[src/rtl/am_pkg.sv]
// Shared constants and elaboration-time helpers for the AM symbol encoder.
package am_pkg;

  localparam int PWM_STEPS_DEF  = 64;
  localparam int SAMPLE_W_DEF   = 8;
  localparam int DEPTH_W_DEF    = 8;
  localparam int FIFO_DEPTH_DEF = 4;

  // Right shift that maps the full-scale signed product onto +/- PWM_STEPS/2.
  function automatic int shift_amt(input int sample_w, input int depth_w, input int pwm_steps);
    return sample_w + depth_w - 1 - $clog2(pwm_steps / 2);
  endfunction

  function automatic int duty_width(input int pwm_steps);
    return $clog2(pwm_steps + 1);
  endfunction

  function automatic int prod_width(input int sample_w, input int depth_w);
    return sample_w + depth_w + 1;
  endfunction

endpackage

[src/rtl/sync_fifo.sv]
// Single-clock FIFO with registered occupancy count; pushes when full and
// pops when empty are dropped.
module sync_fifo #(
  parameter int WIDTH = 8,
  parameter int DEPTH = 4
) (
  input  logic                       clk,
  input  logic                       rst,
  input  logic                       push_i,
  input  logic [WIDTH-1:0]           wdata_i,
  input  logic                       pop_i,
  output logic [WIDTH-1:0]           rdata_o,
  output logic                       full_o,
  output logic                       empty_o,
  output logic [$clog2(DEPTH+1)-1:0] count_o
);

  localparam int AW = (DEPTH > 1) ? $clog2(DEPTH) : 1;
  localparam int CW = $clog2(DEPTH + 1);

  logic [WIDTH-1:0] mem_q [DEPTH];
  logic [AW-1:0]    wptr_q, wptr_d;
  logic [AW-1:0]    rptr_q, rptr_d;
  logic [CW-1:0]    count_q, count_d;
  logic             do_push, do_pop;

  assign full_o  = (count_q == CW'(DEPTH));
  assign empty_o = (count_q == '0);
  assign count_o = count_q;
  assign rdata_o = mem_q[rptr_q];

  assign do_push = push_i & ~full_o;
  assign do_pop  = pop_i & ~empty_o;

  // Pointers are power-of-two wide, so plain increment wraps modulo DEPTH.
  always_comb begin
    wptr_d  = wptr_q;
    rptr_d  = rptr_q;
    count_d = count_q;
    if (do_push) wptr_d = wptr_q + AW'(1);
    if (do_pop)  rptr_d = rptr_q + AW'(1);
    case ({do_push, do_pop})
      2'b10:   count_d = count_q + CW'(1);
      2'b01:   count_d = count_q - CW'(1);
      default: count_d = count_q;
    endcase
  end

  always_ff @(posedge clk) begin
    if (rst) begin
      wptr_q  <= '0;
      rptr_q  <= '0;
      count_q <= '0;
    end else begin
      wptr_q  <= wptr_d;
      rptr_q  <= rptr_d;
      count_q <= count_d;
    end
  end

  always_ff @(posedge clk) begin
    if (do_push) mem_q[wptr_q] <= wdata_i;
  end

endmodule

[src/rtl/am_symbol_encoder.sv]
// Buffers signed audio samples and, per symbol request, turns one sample into a
// depth-scaled PWM thermometer symbol through a 3-stage registered pipeline.
module am_symbol_encoder
  import am_pkg::*;
#(
  parameter int PWM_STEPS  = PWM_STEPS_DEF,
  parameter int SAMPLE_W   = SAMPLE_W_DEF,
  parameter int DEPTH_W    = DEPTH_W_DEF,
  parameter int FIFO_DEPTH = FIFO_DEPTH_DEF
) (
  input  logic                               clk,
  input  logic                               rst,
  input  logic [SAMPLE_W-1:0]                in_sample,
  input  logic                               in_valid,
  output logic                               in_ready,
  input  logic [DEPTH_W-1:0]                 depth,
  input  logic                               sym_req,
  output logic                               sym_valid,
  output logic [PWM_STEPS-1:0]               symbol,
  output logic [$clog2(PWM_STEPS+1)-1:0]     duty,
  output logic                               busy,
  output logic                               underrun,
  input  logic                               clr_status
);

  localparam int SHIFT  = shift_amt(SAMPLE_W, DEPTH_W, PWM_STEPS);
  localparam int DUTY_W = duty_width(PWM_STEPS);
  localparam int PROD_W = prod_width(SAMPLE_W, DEPTH_W);
  localparam int HALF   = PWM_STEPS / 2;
  localparam int CNT_W  = $clog2(FIFO_DEPTH + 1);
  localparam logic [PWM_STEPS-1:0] SYM_MID = {{HALF{1'b1}}, {HALF{1'b0}}};

  // Input handshake: a push happens on any cycle where in_valid && in_ready;
  // in_ready depends only on the registered FIFO count (and reset), never on
  // this cycle's pop, so a full FIFO refuses a push even while it is popping.
  logic                fifo_full, fifo_empty;
  logic [CNT_W-1:0]    fifo_count;
  logic [SAMPLE_W-1:0] fifo_head;
  logic                do_push, do_pop;

  logic                inflight, accept, underrun_set;

  logic signed [SAMPLE_W-1:0] sample_q, sample_d;
  logic [DEPTH_W-1:0]         depth_q, depth_d;
  logic                       v1_q;
  logic signed [PROD_W-1:0]   prod_q, prod_d;
  logic                       v2_q;
  logic [DUTY_W-1:0]          duty_q, duty_d;
  logic [PWM_STEPS-1:0]       symbol_q, symbol_d;
  logic                       sym_valid_q;
  logic                       underrun_q, underrun_d;

  sync_fifo #(
    .WIDTH (SAMPLE_W),
    .DEPTH (FIFO_DEPTH)
  ) u_fifo (
    .clk     (clk),
    .rst     (rst),
    .push_i  (do_push),
    .wdata_i (in_sample),
    .pop_i   (do_pop),
    .rdata_o (fifo_head),
    .full_o  (fifo_full),
    .empty_o (fifo_empty),
    .count_o (fifo_count)
  );

  assign in_ready = ~rst & ~fifo_full;
  assign do_push  = in_valid & in_ready;

  // A request landing while any stage is occupied is dropped outright.
  assign inflight     = v1_q | v2_q | sym_valid_q;
  assign accept       = sym_req & ~inflight & ~rst;
  assign do_pop       = accept & (fifo_count != '0);
  assign underrun_set = accept & fifo_empty;

  assign busy      = ~rst & (sym_req | inflight);
  assign sym_valid = sym_valid_q;
  assign symbol    = symbol_q;
  assign duty      = duty_q;
  assign underrun  = underrun_q;

  // C0: capture the sample (or keep the last one on underrun) and the depth.
  always_comb begin
    sample_d = sample_q;
    depth_d  = depth_q;
    if (accept) begin
      depth_d = depth;
      if (do_pop) sample_d = $signed(fifo_head);
    end
  end

  // C1: signed sample times unsigned depth; depth gets a zero sign bit.
  always_comb begin
    logic signed [PROD_W-1:0] samp_ext;
    logic signed [PROD_W-1:0] dep_ext;
    samp_ext = PROD_W'(sample_q);
    dep_ext  = {{(PROD_W-DEPTH_W){1'b0}}, depth_q};
    prod_d   = samp_ext * dep_ext;
  end

  // C2: centre on half scale, floor-shift, clamp, then build the thermometer.
  always_comb begin
    logic signed [PROD_W-1:0] shifted;
    int d_int;
    shifted = prod_q >>> SHIFT;
    d_int   = HALF + int'(shifted);
    if (d_int < 0)         d_int = 0;
    if (d_int > PWM_STEPS) d_int = PWM_STEPS;
    duty_d = DUTY_W'(d_int);
    symbol_d = '0;
    for (int i = 0; i < PWM_STEPS; i++) begin
      symbol_d[i] = (i >= PWM_STEPS - d_int);
    end
  end

  // Set beats clear when both land in the same cycle.
  always_comb begin
    underrun_d = underrun_q;
    if (clr_status)   underrun_d = 1'b0;
    if (underrun_set) underrun_d = 1'b1;
  end

  always_ff @(posedge clk) begin
    if (rst) begin
      sample_q    <= '0;
      depth_q     <= '0;
      v1_q        <= 1'b0;
      prod_q      <= '0;
      v2_q        <= 1'b0;
      duty_q      <= DUTY_W'(HALF);
      symbol_q    <= SYM_MID;
      sym_valid_q <= 1'b0;
      underrun_q  <= 1'b0;
    end else begin
      sample_q    <= sample_d;
      depth_q     <= depth_d;
      v1_q        <= accept;
      if (v1_q) prod_q <= prod_d;
      v2_q        <= v1_q;
      if (v2_q) begin
        duty_q   <= duty_d;
        symbol_q <= symbol_d;
      end
      sym_valid_q <= v2_q;
      underrun_q  <= underrun_d;
    end
  end

endmodule
[config.mk]
export PLATFORM = ihp-sg13g2
export DESIGN_NAME = am_symbol_encoder
export DESIGN_NICKNAME = d
export VERILOG_FILES = /design/src/rtl/am_pkg.sv /design/src/rtl/sync_fifo.sv /design/src/rtl/am_symbol_encoder.sv
export SDC_FILE = /design/constraint.sdc
export NUM_CORES = 1
export LEC_CHECK = 0
export BUFFER_PORTS_ARGS = -buffer_cell sg13g2_buf_2
export CAP_MARGIN = 20
export CORE_MARGIN = 35
export CORE_UTILIZATION = 45
export CTS_CLUSTER_SIZE = 6
export DETAILED_ROUTE_END_ITERATION = 10
export SLEW_MARGIN = 20
export SYNTH_ARGS = -nofsm -noshare
export SYNTH_HDL_FRONTEND = slang
export SYNTH_SLANG_ARGS = --single-unit
export TNS_END_PERCENT = 100
[constraint.sdc]
create_clock -name clk -period 7.62 [get_ports clk]
set_input_delay 1.524 -clock clk [delete_from_list [all_inputs] [get_ports clk]]
set_output_delay 1.524 -clock clk [all_outputs]
set_load 0.005 [all_outputs]
Yosys cells after proc, flatten, opt, wreduce, memory -nomap -nowiden
Memory sizes are Yosys's and may differ from the RTL's. A register that Yosys moved wholly into a read port is not among the register bits.
Cells that the tools add are included.
{"block": "op_classes", "addsub": 6, "multipliers": 1, "magnitude_cmp": 66, "n_eq_ne": 3, "mux": 7, "bitwise": 16, "reduce_logical": 5}
{"operator": "$ge A7 B32 Y1 const A", "n": 32}
{"operator": "$ge A6 B32 Y1 const A", "n": 16}
{"operator": "$ge A5 B32 Y1 const A", "n": 8}
{"operator": "$ge A4 B32 Y1 const A", "n": 4}
{"operator": "$ge A3 B32 Y1 const A", "n": 2}
{"operator": "$mux W32", "n": 2}
{"operator": "$ge A1 B32 Y1 const A", "n": 1}
{"operator": "$ge A2 B32 Y1 const A", "n": 1}
{"operator": "$gt A32 B8 Y1 const B", "n": 1}
{"operator": "$sub A8 B32 Y32 const A", "n": 1}
{"operator": "$mul A8 B9 Y17", "n": 1}
{"operator": "$and A1 B1 Y1", "n": 9}
{"operator": "$add A7 B7 Y8 const A", "n": 1}
{"operator": "$lt A8 B1 Y1 const B", "n": 1}
{"operator": "$pmux W3 S2", "n": 1}
{"operator": "$add A2 B1 Y2 const B", "n": 2}
{"operator": "$mux W1", "n": 4}
{"operator": "$not A1 Y1", "n": 4}
{"operator": "$reduce_bool A2 Y1", "n": 2}
{"operator": "$add A3 B1 Y3 const B", "n": 1}
{"operator": "$eq A3 B3 Y1 const B", "n": 1}
{"operator": "$logic_not A3 Y1", "n": 1}
{"operator": "$or A1 B1 Y1", "n": 3}
{"operator": "$reduce_bool A3 Y1", "n": 1}
{"operator": "other kinds (4)", "n": 4}
{"block": "word_totals", "ff_bits": 107, "mem_bits_rw": 32, "input_bits": 21, "out_inout_bits": 75, "elab_cells": 116, "memories": 1}
{"memory": "u_fifo.mem_q", "depth": 4, "word_bits": 8, "rd": 1, "rd_clocked_by_memory_dff": 1, "wr": 1, "line_no": "sync_fifo.sv:21", "rtl": "logic [WIDTH-1:0] mem_q [DEPTH];"}

Longest topological paths before layout
Gate-level depths: netlist (run 1).
{"block": "logic_depth", "ltp_word": 9, "mapped_depth": 19, "depth_no_buf": 16}

Modules after synthesis
A second synthesis (run 1) with hierarchy kept.
{"block": "unflattened", "hier_cells": 1045, "area_unflattened_um2": 15635.8}
{"mod": "am_symbol_encoder", "instances": 1, "cells_per_inst": 911, "area_each_um2": 12177.5, "seq_area_each_um2": 4653.9}
{"mod": "sync_fifo", "instances": 1, "cells_per_inst": 134, "area_each_um2": 3458.2, "seq_area_each_um2": 2008.5}

Least setup slack after synthesis (run 1)
OpenSTA, ideal clock, no wires.
{"block": "synth_timing", "path_kind": "input to output", "start": "input rst", "end": "output busy", "t_arrival_ns": 2.000, "required_ns": 6.096, "slack_ns": 4.096, "stages": 4, "path_buffers": 3, "path_cell_list": "buf_1 > buf_1 > buf_1 > a21oi_1"}
{"block": "synth_via", "elab_chain_cells": 2}
{"item": "from (decl)", "line_no": "am_symbol_encoder.sv:12", "rtl": "input logic rst,"}
{"item": "$not A1 Y1", "line_no": "am_symbol_encoder.sv:77", "rtl": "assign busy = ~rst & (sym_req | inflight);"}
{"item": "$and A1 B1 Y1", "line_no": "am_symbol_encoder.sv:77"}
{"item": "to (decl)", "line_no": "am_symbol_encoder.sv:21", "rtl": "output logic busy,"}
No other way between the ends.

Worst setup path in the final report (run 1)
{"block": "layout_timing", "start": "input sym_req", "end": "output busy"}
{"block": "layout_via", "elab_chain_cells": 2}
{"item": "from (decl)", "line_no": "am_symbol_encoder.sv:17", "rtl": "input logic sym_req,"}
{"item": "$or A1 B1 Y1", "line_no": "am_symbol_encoder.sv:77"}
{"item": "$and A1 B1 Y1", "line_no": "am_symbol_encoder.sv:77"}
No other way between the ends.

==> metrics list, run 1 <==
* Flip-flop and latch count after synthesis: around 140
* Clock transition time at the flip-flop clock pins of the worst setup and hold paths: 20 ps
* Number of max-fanout violations in the final report: 1
- Signal arrival time at the worst endpoint: around 2000 ps
- In this run the worst hold path is classified as reg2reg.
- The first global-routing pass estimated about 52 mm of wire.
- FMAX: 286 MHz
* Startpoint types: primary input
- For this configuration, the core starts out at a cell density of 46.4%.
* Ordered cell list for the critical path: buf_2 -> inv_1 -> a21oi_1 -> buf_2
- Synthesis handed over a netlist of 1052 instances.
* Final GP Congestion: roughly 0.51
- In the final design database the tool counted 1347 nets.
* Antenna Nets Post-Route: 0
- Layout Area Growth over Synthesis: 19.8%
* Summed negative setup slack over all endpoints: 0 ps
- Before antenna repair, the detailed router went through 4 iterations.
- Using the TritonRoute via totals, the vias-per-cell ratio works out to about 5.7.
- Overall Power: approximately 2 mW
- Largest net degree at the start of global routing: 17
- Required time of the critical path: 6100 ps
- Routed via count: between 7000 and 8000
- Critical path class: in2out
* Cell taking the most area after synthesis: sg13g2_dfrbpq_1
* Minimum setup slack among reg-to-reg paths: 4500 ps
- In this run the static leakage power is 1040 nW.
- Final hold slack: 280 ps
* Total of cells resized after clock tree synthesis: 0
* Die H: 257 microns
- For this run, the total global-route usage over all layers was measured as 6.70%.
* Clock root cell: sg13g2_buf_8
* Worst-case clock skew: 13.8 ps
* Fin area: 0.0188 sq mm
- The critical path contains buffers and inverters numbering 3 combined.
* Slowest cell on the critical path: sg13g2_a21oi_1
- The core region is 0.0339 sq mm.
* CTS H-tree depth: 5
* Residual overflow from global routing: 0
- Maximum capacitance violations: 0
- In the synthesized netlist the dominant register cell turns out to be sg13g2_dfrbpq_1.
- Largest voltage drop on the vdd net: approximately 2300 uV
* Antenna fix cells: 0
* Num ports: 96
- Slew at the pin with the worst max-slew slack: 534 ps
- The mapped netlist covers 0.0157 sq mm.
- Power density over cell area: 109 mW/mm^2
- Tapcell Cnt: 0
- Counting every sink on the clock net gives about 140.
- Dividing the detail-routed wire length by the instance count gives 25.1 microns.
* Source-to-sink clock delay at the later pin of the worst-skew pair: ~370 ps
* Total of fill cells in the finished design: 1932
- Post-Synthesis Mean Instance Area: roughly 15 sq um
- The number of global-route vias before repair is approximately 8000.
- Counting the buffers created by CTS gives 49.
- Setup violations remaining at the end of the flow were counted as 0.
* Area of the die: around 0.066 sq mm
- Outcome: finished with violations
* Violation count after the first detailed-route iteration: 327
- Clock tree from TritonCTS: done
- Setup repair after global routing missed its margin: false
- Measured against its own limit, the worst slew margin works out to 78.7%.
- Port Buf Inserts: 95
- Cell Rows: 48
- For this run, design rule violations remaining after detail routing come to 0.
- Synthesis instantiated 37 different standard cells from the library.
* Commonest non-fill, non-tap cell in the layout: sg13g2_nand2_1
- After layout, the worst path uses a little under half of the clock period.
* Warnings, synthesis: 1
* DRT Wirelength: 33.4 mm
* Critical path's largest stage delay: 210 ps
- Post-CTS timing repair inserted 0 buffers for setup.
- In this design, the largest share of critical-path delay is due to buffers and inverters.
- Of all nets on the critical path, the largest fanout is 3.
* Horizontal die dimension: 257 microns
- Buffers from clock root to sink, at most: 3
- The initial antenna violation count came to 0.
* Area share of the largest cell type after synthesis: 42.1%
- Kind of end point of the critical path: output pin
- Leading cell types by total area after synthesis: sg13g2_dfrbpq_1 42%, sg13g2_nand2_1 8.1%, sg13g2_o21ai_1 5.7%
- After legalization and detailed placement, the total HPWL measured about 26 mm.
* Number of max-slew violations in the final report: 0
- Final critical path time including I/O delays and setup: 3490 ps
- Sequential fraction of the synthesis area: 42.1%
* Final Hold Viols: 0
- Leaving out fill and tap cells, the most frequent cells in the layout are 176 x sg13g2_nand2_1, 135 x sg13g2_dfrbpq_1, 135 x sg13g2_tiehi.
- Number of hold buffers added after CTS: 0
- Of the cells placed in the final design, the portion with a size suffix greater than 1 is a little under an eighth.
- Counting stages on the worst path, the most repeated cell is sg13g2_buf_2.
- In this run the cell area measured after placement is 0.0173 sq mm.
- The final reports fail on max-fanout violations.
[flip-flops by register name, indices dropped and copies added (netlist names)]
register	count
u_fifo.count_o	3
sym_valid	1
u_fifo.wptr_q	2
underrun	1
v1_q	1
symbol	64
duty	6
u_fifo.mem_q	32
sample_q	8
depth_q	8
v2_q	1
u_fifo.rptr_q	2
prod_q	6
[routing by layer]
metal   vias to the layer above  wire (microns)  track usage, %
Metal1                     4084               -               -
Metal2                     3397           17200            15.8
Metal3                       96           15600            11.4
Metal4                        0             577               0
Metal5                        -               0               0
[cells by family after synthesis]
kind of cell / synth area share [%]
xor+xnor: 6.75
mux: 6.68
flops: 42.1
simple gates: 22.0
compound gates: 15.8
other cells: 0.0462
buf+inv: 6.64
[cells in the mapped netlist (4+ instances only)]
cell             instances
sg13g2_nand2_1         176
sg13g2_dfrbpq_1        135
sg13g2_o21ai_1          99
sg13g2_a21oi_1          96
sg13g2_nor2_1           83
sg13g2_buf_1            61
sg13g2_xnor2_1          51
sg13g2_mux2_1           41
sg13g2_inv_1            36
sg13g2_and2_1           28
sg13g2_a22oi_1          26
sg13g2_nand3_1          25
sg13g2_nor3_1           22
sg13g2_xor2_1           22
sg13g2_a21o_1           20
sg13g2_nand2b_1         19
sg13g2_nor2b_1          15
sg13g2_nand4_1          13
sg13g2_buf_2            10
sg13g2_buf_8             8
sg13g2_mux4_1            8
sg13g2_or2_1             8
sg13g2_a221oi_1          7
sg13g2_and3_1            6
sg13g2_nand3b_1          6
sg13g2_a21oi_2           5
sg13g2_buf_4             5
sg13g2_nand2_2           4
sg13g2_nor4_1            4
sg13g2_or3_1             4
[power by group]
| group | switching, mW | total, mW | internal [mW] |
|---|---|---|---|
| combinational | 0.0806 | 0.142 | 0.0612 |
| sequential | 0.0212 | 1.02 | 1.00 |
| clock | 0.264 | 0.889 | 0.624 |
[worst paths after layout]
kind / startpoint / to / depth (start not counted)
setup reg to reg: depth_q[3] / prod_q[14] / 18
hold reg to reg: symbol[0] / symbol[0] / 1
setup / recovery: sym_req / busy / 4
hold / removal: symbol[0] / symbol[0] / 1
[stage by stage]
stage          worst slack (ps)  utilization, %  std cells
2_1_floorplan              4100               -       1186
3_5_place_dp               4080            51.0       1275
4_1_cts                    4080            55.5       1331
3_3_place_gp               4080            51.0       1275
5_1_grt                    4070            55.5       1331
6_report                   4130            55.5       1331
[cell type report]
class | instances | area (sq um) | share of cell area, %
flip-flops and latches | 135 | 6610 | 35.1
repair buffers | 174 | 1440 | 7.63
clock buffers | 49 | 1500 | 7.99
clock inverters | 7 | 38.1 | 0.202
tie cells | 135 | 980 | 5.21
inverters | 37 | 203 | 1.08
multi-input cells | 794 | 8050 | 42.7
Power figures use the tool's default switching activity.
==> run 2, diff against run 1 <==
==> constraint.sdc (replaced) <==
create_clock -name clk -period 3.65 [get_ports clk]
set_input_delay 0.73 -clock clk [delete_from_list [all_inputs] [get_ports clk]]
set_output_delay 0.73 -clock clk [all_outputs]
set_load 0.005 [all_outputs]
==> metrics list, run 2 (synthesis gave the netlist of run 1 again) <==
- Outcome: finished with violations
- The final reports fail on max-fanout violations.
* Startpoint types: register
* Critical-path maximum fanout: 8 (+5)
- The layout overhead on the synthesized area came to 19.7% (about the same).
- Clock root cell: sg13g2_buf_8
* Final Hold Viols: 0 (unchanged)
* Ordered cell list for the critical path: buf_1 -> a22oi_1 -> o21ai_1 -> xnor2_1 -> xnor2_1 -> xor2_1 -> xnor2_1 -> xnor2_1 -> nand3_1 -> nand4_1 -> and4_2 -> o21ai_1 -> o21ai_1 -> a221oi_1 -> nand2b_1 -> mux2_1 -> a21oi_2
* Final critical path time including I/O delays and setup: approximately 2900 ps
* Classification of the worst-slack hold path: reg2reg
* Number of hold buffers added after CTS: 0 (unchanged)
- The max-fanout violation count is 1 (unchanged).
- For this design, the slowest cell found on the critical path is sg13g2_a221oi_1.
- Buffers from clock root to sink, at most: 3 (unchanged)
- Number of buffers created by CTS: 49 (unchanged)
- First drt pass iteration count: 4 (unchanged)
- The total die area came to 0.0660 sq mm (unchanged).
- In this design, the largest share of critical-path delay is due to compound AO/OA/AOI/OAI gates.
- Final nets: 1345 (-0.15%)
- Total core area: 0.0339 sq mm (unchanged)
- The count of pins on the block boundary is 96 (unchanged).
- Combined global-route utilization of all metal layers: 6.51% (-0.19 points)
- Rel. slew slack: 77.3% (-1.4 points)
- The later-pin clock latency in the skew report was 370 ps (about the same).
- The arrival time at the worst endpoint is 3190 ps (+1220 ps).
- The initial antenna violation count is 0 (unchanged).
- TritonCTS built the clock tree.
- Kind of end point of the critical path: register
* Antenna fix cells: 0 (unchanged)
- The cell that appears most often on the critical path is sg13g2_xnor2_1.
* Worst-case clock skew: 15.7 ps (+1.88 ps)
- DPL Wire Length: 26.3 mm (-0.85%)
* Power density over cell area: 228 mW/mm^2 (+110%)
- The remaining routing DRC violations is 0 (unchanged).
- Placed inst area: 0.0173 sq mm (about the same)
* Summed negative setup slack over all endpoints: 0 ps (unchanged)
* Routed WL per cell: 24.6 microns (-1.7%)
- The library cell used most frequently in the layout, excluding fill and tap cells, is sg13g2_nand2_1.
* Period utilization: around four fifths
- The actual transition at the worst max-transition pin came to 568 ps (+34.2 ps).
- The number of buffers and inverters on the critical path is 1 (-2).
- DRT Wirelength: 32.7 mm (-1.9%)
- Via count of the first global-routing pass: 7774 (-1.5%)
- Share of layout cells above drive strength 1: 11.9% (+0.018 points)
* Horizontal die dimension: 257 microns (unchanged)
* Largest voltage drop on the vdd net: 4620 uV (+100%)
- The vertical extent of the die was 257 microns (unchanged).
- The clock edge transition at the registers on the reported setup and hold paths came to 20 ps (about the same).
- Critical path class: reg2reg
- The standard-cell row count is 48 (unchanged).
* Largest net degree at the start of global routing: 17 (unchanged)
- Most frequent cells in the layout: 176 x sg13g2_nand2_1, 135 x sg13g2_dfrbpq_1, 135 x sg13g2_tiehi
* Setup repair after global routing missed its margin: false
- Number of flip-flops in the largest register: 64 (unchanged)
- Routed via count: 7472 (-1.4%)
- Total of cells resized after clock tree synthesis: 0 (unchanged)
- Required time of the critical path: 3900 ps (-2200 ps)
- Final GP Congestion: 0.506 (-0.61%)
- The number of buffers inserted by post-CTS setup repair was 0 (unchanged).
* Ratio of routed vias to standard cells: 5.62 (-1.2%)
- The largest stage delay on the critical path was 280 ps (+70 ps).
- The final number of setup-violating endpoints came to 0 (unchanged).
- The first-pass GRT wire length is 50.4 mm (-3.1%).
* Residual overflow from global routing: 0 (unchanged)
* Tapcell Cnt: 0 (unchanged)
- The first-iteration detailed-routing DRC count is 275 (-16%).
- The starting density of the core was 46.4% (unchanged).
* Fin area: 0.0188 sq mm (about the same)
* Static leakage power: 1030 nW (-0.14%)
- The max-slew violation count is 0 (unchanged).
* Antenna Nets Post-Route: 0 (unchanged)
* CTS H-tree depth: 5 (unchanged)
- The total of buffers placed on input and output ports is 95 (unchanged).
- The number of max-cap violations is 0 (unchanged).
* FMAX: 340 MHz
- Sinks on the clock net: 135 (unchanged)
==> run 2: layout make-up <==
| cell class | instances | area [sq um] |
|---|---|---|
| Clock inverter | 7 | 38.1 |
| Timing Repair Buffer | 172 | 1420 |
| Multi-Input combinational cell | 794 | 8050 |
| Clock buffer | 49 | 1500 |
| Fill cell | 1947 | 15100 |
| Sequential cell | 135 | 6610 |
| Inverter | 37 | 203 |
| Tie cell | 135 | 980 |
==> run 2: stage by stage <==
step | std cells | util, % | hold slack (ps) | setup slack, ps | power (mW)
finish | 1329 | 55.5 | 283 | 709 | 4.28
floorplan | 1186 | - | 270 | 1170 | 2.36
detailed placement | 1273 | 51.0 | 280 | 738 | 2.45
CTS | 1329 | 55.5 | 287 | 735 | 4.31
global placement | 1273 | 51.0 | 273 | 844 | 2.44
global route | 1329 | 55.5 | 304 | 519 | 4.42
==> run 2: worst reg2reg max path, stage delays in order, from the launching register on <==
cell and delay [ps]:
sg13g2_dfrbpq_1 240, sg13g2_buf_1 190, sg13g2_a22oi_1 110, sg13g2_o21ai_1 190, sg13g2_xnor2_1 140, sg13g2_xnor2_1 160, sg13g2_xor2_1 160, sg13g2_xnor2_1 200
sg13g2_xnor2_1 150, sg13g2_nand3_1 80, sg13g2_nand4_1 160, sg13g2_and4_2 170, sg13g2_o21ai_1 160, sg13g2_o21ai_1 80, sg13g2_a221oi_1 280, sg13g2_nand2b_1 140
sg13g2_mux2_1 160, sg13g2_a21oi_2 60
==> run 2: path summary, 6_finish.rpt <==
| check | startpoint | end | slack, ps | cells after the start |
|---|---|---|---|---|
| worst min-delay path | symbol[9] | symbol[9] | 280 | 2 |
| worst min register to register | symbol[9] | symbol[9] | 280 | 2 |
| worst max-delay path | sample_q[2] | prod_q[14] | 710 | 17 |
| worst max register to register | sample_q[2] | prod_q[14] | 710 | 17 |
==> run 2: where the power goes <==
part | switching (mW) | internal, mW
clock network | 0.543 | 1.30
registers | 0.0448 | 2.09
logic | 0.166 | 0.128
total | 0.754 | 3.52
==> run 2: layer usage <==
layer / part of all wire [%] / global-route usage [%] / wire (microns)
Metal4: 1.4 / 0.163 / 449
Metal2: 51 / 14.8 / 16600
Metal5: 0 / 0 / 0
Metal3: 48 / 11.4 / 15700
==> run 3, diff against run 2 <==
--- a/config.mk
+++ b/config.mk
@@ -11,6 +11,7 @@
 export CORE_UTILIZATION = 45
 export CTS_CLUSTER_SIZE = 6
 export DETAILED_ROUTE_END_ITERATION = 10
+export PLACE_DENSITY = 0.67
 export SLEW_MARGIN = 20
 export SYNTH_ARGS = -nofsm -noshare
 export SYNTH_HDL_FRONTEND = slang
==> constraint.sdc (replaced) <==
create_clock -name clk -period 2.4 [get_ports clk]
set_input_delay 0.48 -clock clk [delete_from_list [all_inputs] [get_ports clk]]
set_output_delay 0.48 -clock clk [all_outputs]
set_load 0.005 [all_outputs]
==> metrics list, run 3 (synthesis gave the netlist of run 1 again) <==
- The flow ran to the end, but the final reports show violations.
- Violations in the final reports: max-fanout violations, negative setup slack
- The total power divided by cell area was 324 mW/mm^2 (+42%).
* Buffers from clock root to sink, at most: 3 (unchanged)
- Signal arrival time at the worst endpoint: 2850 ps (-340 ps)
- The count of clock tree sinks was 135 (unchanged).
- Clock tree from TritonCTS: done
- The total congestion overflow after global routing came to 0 (unchanged).
* Rel. slew slack: 82.9% (+5.6 points)
* Number of hold buffers added after CTS: 0 (unchanged)
* Num ports: 96 (unchanged)
- The core region area is 0.0339 sq mm (unchanged).
* Tapcell Cnt: 0 (unchanged)
- Final Worst Setup Slack: -185 ps (-893 ps)
* Critical path class: reg2reg
* Final critical path time including I/O delays and setup: 2580 ps (-357 ps)
* Final hold slack: 284 ps (+1.37 ps)
- The footprint of the flip-flops and latches is 0.00663 sq mm (+0.22%).
- Classification of the worst-slack hold path: reg2reg
- The max-slew violation count is 0 (unchanged).
- Antenna fix cells: 0 (unchanged)
- DPL Wire Length: 27.9 mm (+6.4%)
* Horizontal die dimension: 257 microns (unchanged)
- Worst slack, placed: -196 ps (-934 ps)
- Final GP Congestion: 0.512 (+1.2%)
- The total via count after detailed routing was 8097 (+8.4%).
- Die H: 257 microns (unchanged)
* Kind of end point of the critical path: register
* FMAX: 387 MHz (+14%)
- Finish-stage setup viols: 4 (+4)
* Largest net degree at the start of global routing: 17 (unchanged)
- Leaving out fill and tap cells, the most frequent cell in the layout is sg13g2_buf_1.
* Post-route non-filler standard cell count: 1502 (+13%)
* Antenna Nets Post-Route: 0 (unchanged)
- The final clock skew is 32.4 ps (+16.7 ps).
* Source-to-sink clock delay at the later pin of the worst-skew pair: 380 ps (about the same)
* Summed negative setup slack over all endpoints: -482 ps (-482 ps)
* Routed WL per cell: 23.4 microns (-5.0%)
- The maximum fanout encountered on the critical timing path was 5 (-3).
* Maximum capacitance violations: 0 (unchanged)
- The standard-cell row count is 48 (unchanged).
- Clock transition time at the flip-flop clock pins of the worst setup and hold paths: 20 ps (about the same)
- The final routed wirelength across all metal layers is 35.1 mm (+7.3%).
- The final count of hold timing violations was 0 (unchanged).
* Combined global-route utilization of all metal layers: 7.01% (+0.50 points)
- The peak supply drop was 8340 uV (+80%).
- Layout Area Growth over Synthesis: 29.7%
- Total placed cells including tap cells: 1419 (+11%)
- CTS H-tree depth: 5 (unchanged)
* Final nets: 1516 (+13%)
- Effective utilization at floorplan: 46.4% (unchanged)
* Total of fill cells in the finished design: 1867 (-4.1%)
* Number of buffers created by CTS: 49 (unchanged)
- The total die area is 0.0660 sq mm (unchanged).
- Port Buf Inserts: 95 (unchanged)
- The remaining routing DRC violations came to 0 (unchanged).
* Most frequent cells in the layout: 208 x sg13g2_buf_1, 171 x sg13g2_nand2_1, 135 x sg13g2_tiehi
* Ratio of routed vias to standard cells: 5.39 (-4.1%)
* Startpoint types: register
* Share of layout cells above drive strength 1: 15.0% (+3.1 points)
- Required time of the critical path: 2660 ps (-1240 ps)
* Via count of the first global-routing pass: 8360 (+7.5%)
- Number of max-fanout violations in the final report: 1 (unchanged)
- The post-route clock period utilization was 108% (+27 points).
- Setup repair after global routing missed its margin: true
- Number of antenna violations at the first check in global routing: 0 (unchanged)
- Number of flip-flops in the largest register: 64 (unchanged)
* Area of combinational cells with multiple inputs: 0.00814 sq mm (+1.1%)
- Slew at the pin with the worst max-slew slack: 428 ps (-140 ps)
- Static leakage power: 959 nW (-7.2%)
- The first-iteration detailed-routing DRC count is 374 (+36%).
* Clock root cell: sg13g2_buf_8
- The first-pass GRT wire length is 54.6 mm (+8.3%).
* First drt pass iteration count: 6 (+2)
==> run 3: cell type report <==
type | instances | share of cell area, %
Multi-Input combinational cell | 794 | 39.9
Clock inverter | 7 | 0.187
Tie cell | 135 | 4.81
Inverter | 37 | 1.01
Clock buffer | 51 | 7.45
Timing Repair Buffer | 343 | 14.1
Sequential cell | 135 | 32.5
==> run 3: metrics by stage <==
| step | instance area, sq um | utilization (%) | total power [mW] |
|---|---|---|---|
| CTS | 20200 | 59.6 | 6.62 |
| global route | 20400 | 60.2 | 6.83 |
| floorplan | 16700 | - | 3.59 |
| global placement | 18500 | 54.5 | 3.75 |
| finish | 20400 | 60.2 | 6.60 |
| detailed placement | 18500 | 54.5 | 3.76 |
==> run 3: worst max-delay path, stage by stage, from the launching register on <==
cell	delay, ps
sg13g2_dfrbpq_1	220
sg13g2_buf_2	140
sg13g2_a22oi_1	80
sg13g2_a221oi_1	130
sg13g2_xnor2_1	180
sg13g2_nor3_2	60
sg13g2_o21ai_1	150
sg13g2_xor2_1	170
sg13g2_buf_1	100
sg13g2_nand3b_1	80
sg13g2_nand3_1	70
sg13g2_nand4_1	170
sg13g2_and4_2	160
sg13g2_o21ai_1	140
sg13g2_o21ai_1	80
sg13g2_a221oi_1	140
sg13g2_buf_2	120
sg13g2_nand2b_1	80
sg13g2_mux2_1	170
sg13g2_a21oi_2	50
==> run 3: worst paths after layout <==
kind,startpoint,end,slack (ps),cells past startpoint
min reg2reg,symbol[9],symbol[9],280,2
max reg2reg,sample_q[1],prod_q[14],-180,19
min,symbol[9],symbol[9],280,2
max,sample_q[1],prod_q[14],-180,19
==> run 3: power by group <==
part           switching, mW  internal (mW)
clock                  0.842           1.99
combinational          0.275          0.233
sequential            0.0675           3.19
==> run 3: what timing repair did <==
| action | in CTS | in global routing |
|---|---|---|
| pin swaps | 27 | 29 |
| gates resized for setup | 17 | 19 |
| setup buffers | 12 | 13 |
| setup endpoints to repair | 6 | 6 |
==> run 3: layer usage <==
| metal | vias up | wire, microns | track usage, % |
|---|---|---|---|
| Metal5 | - | 17 | 0 |
| Metal4 | 3 | 725 | 0 |
| Metal3 | 130 | 16000 | 11.7 |
| Metal2 | 3535 | 18400 | 16.8 |
| Metal1 | 4429 | - | - |
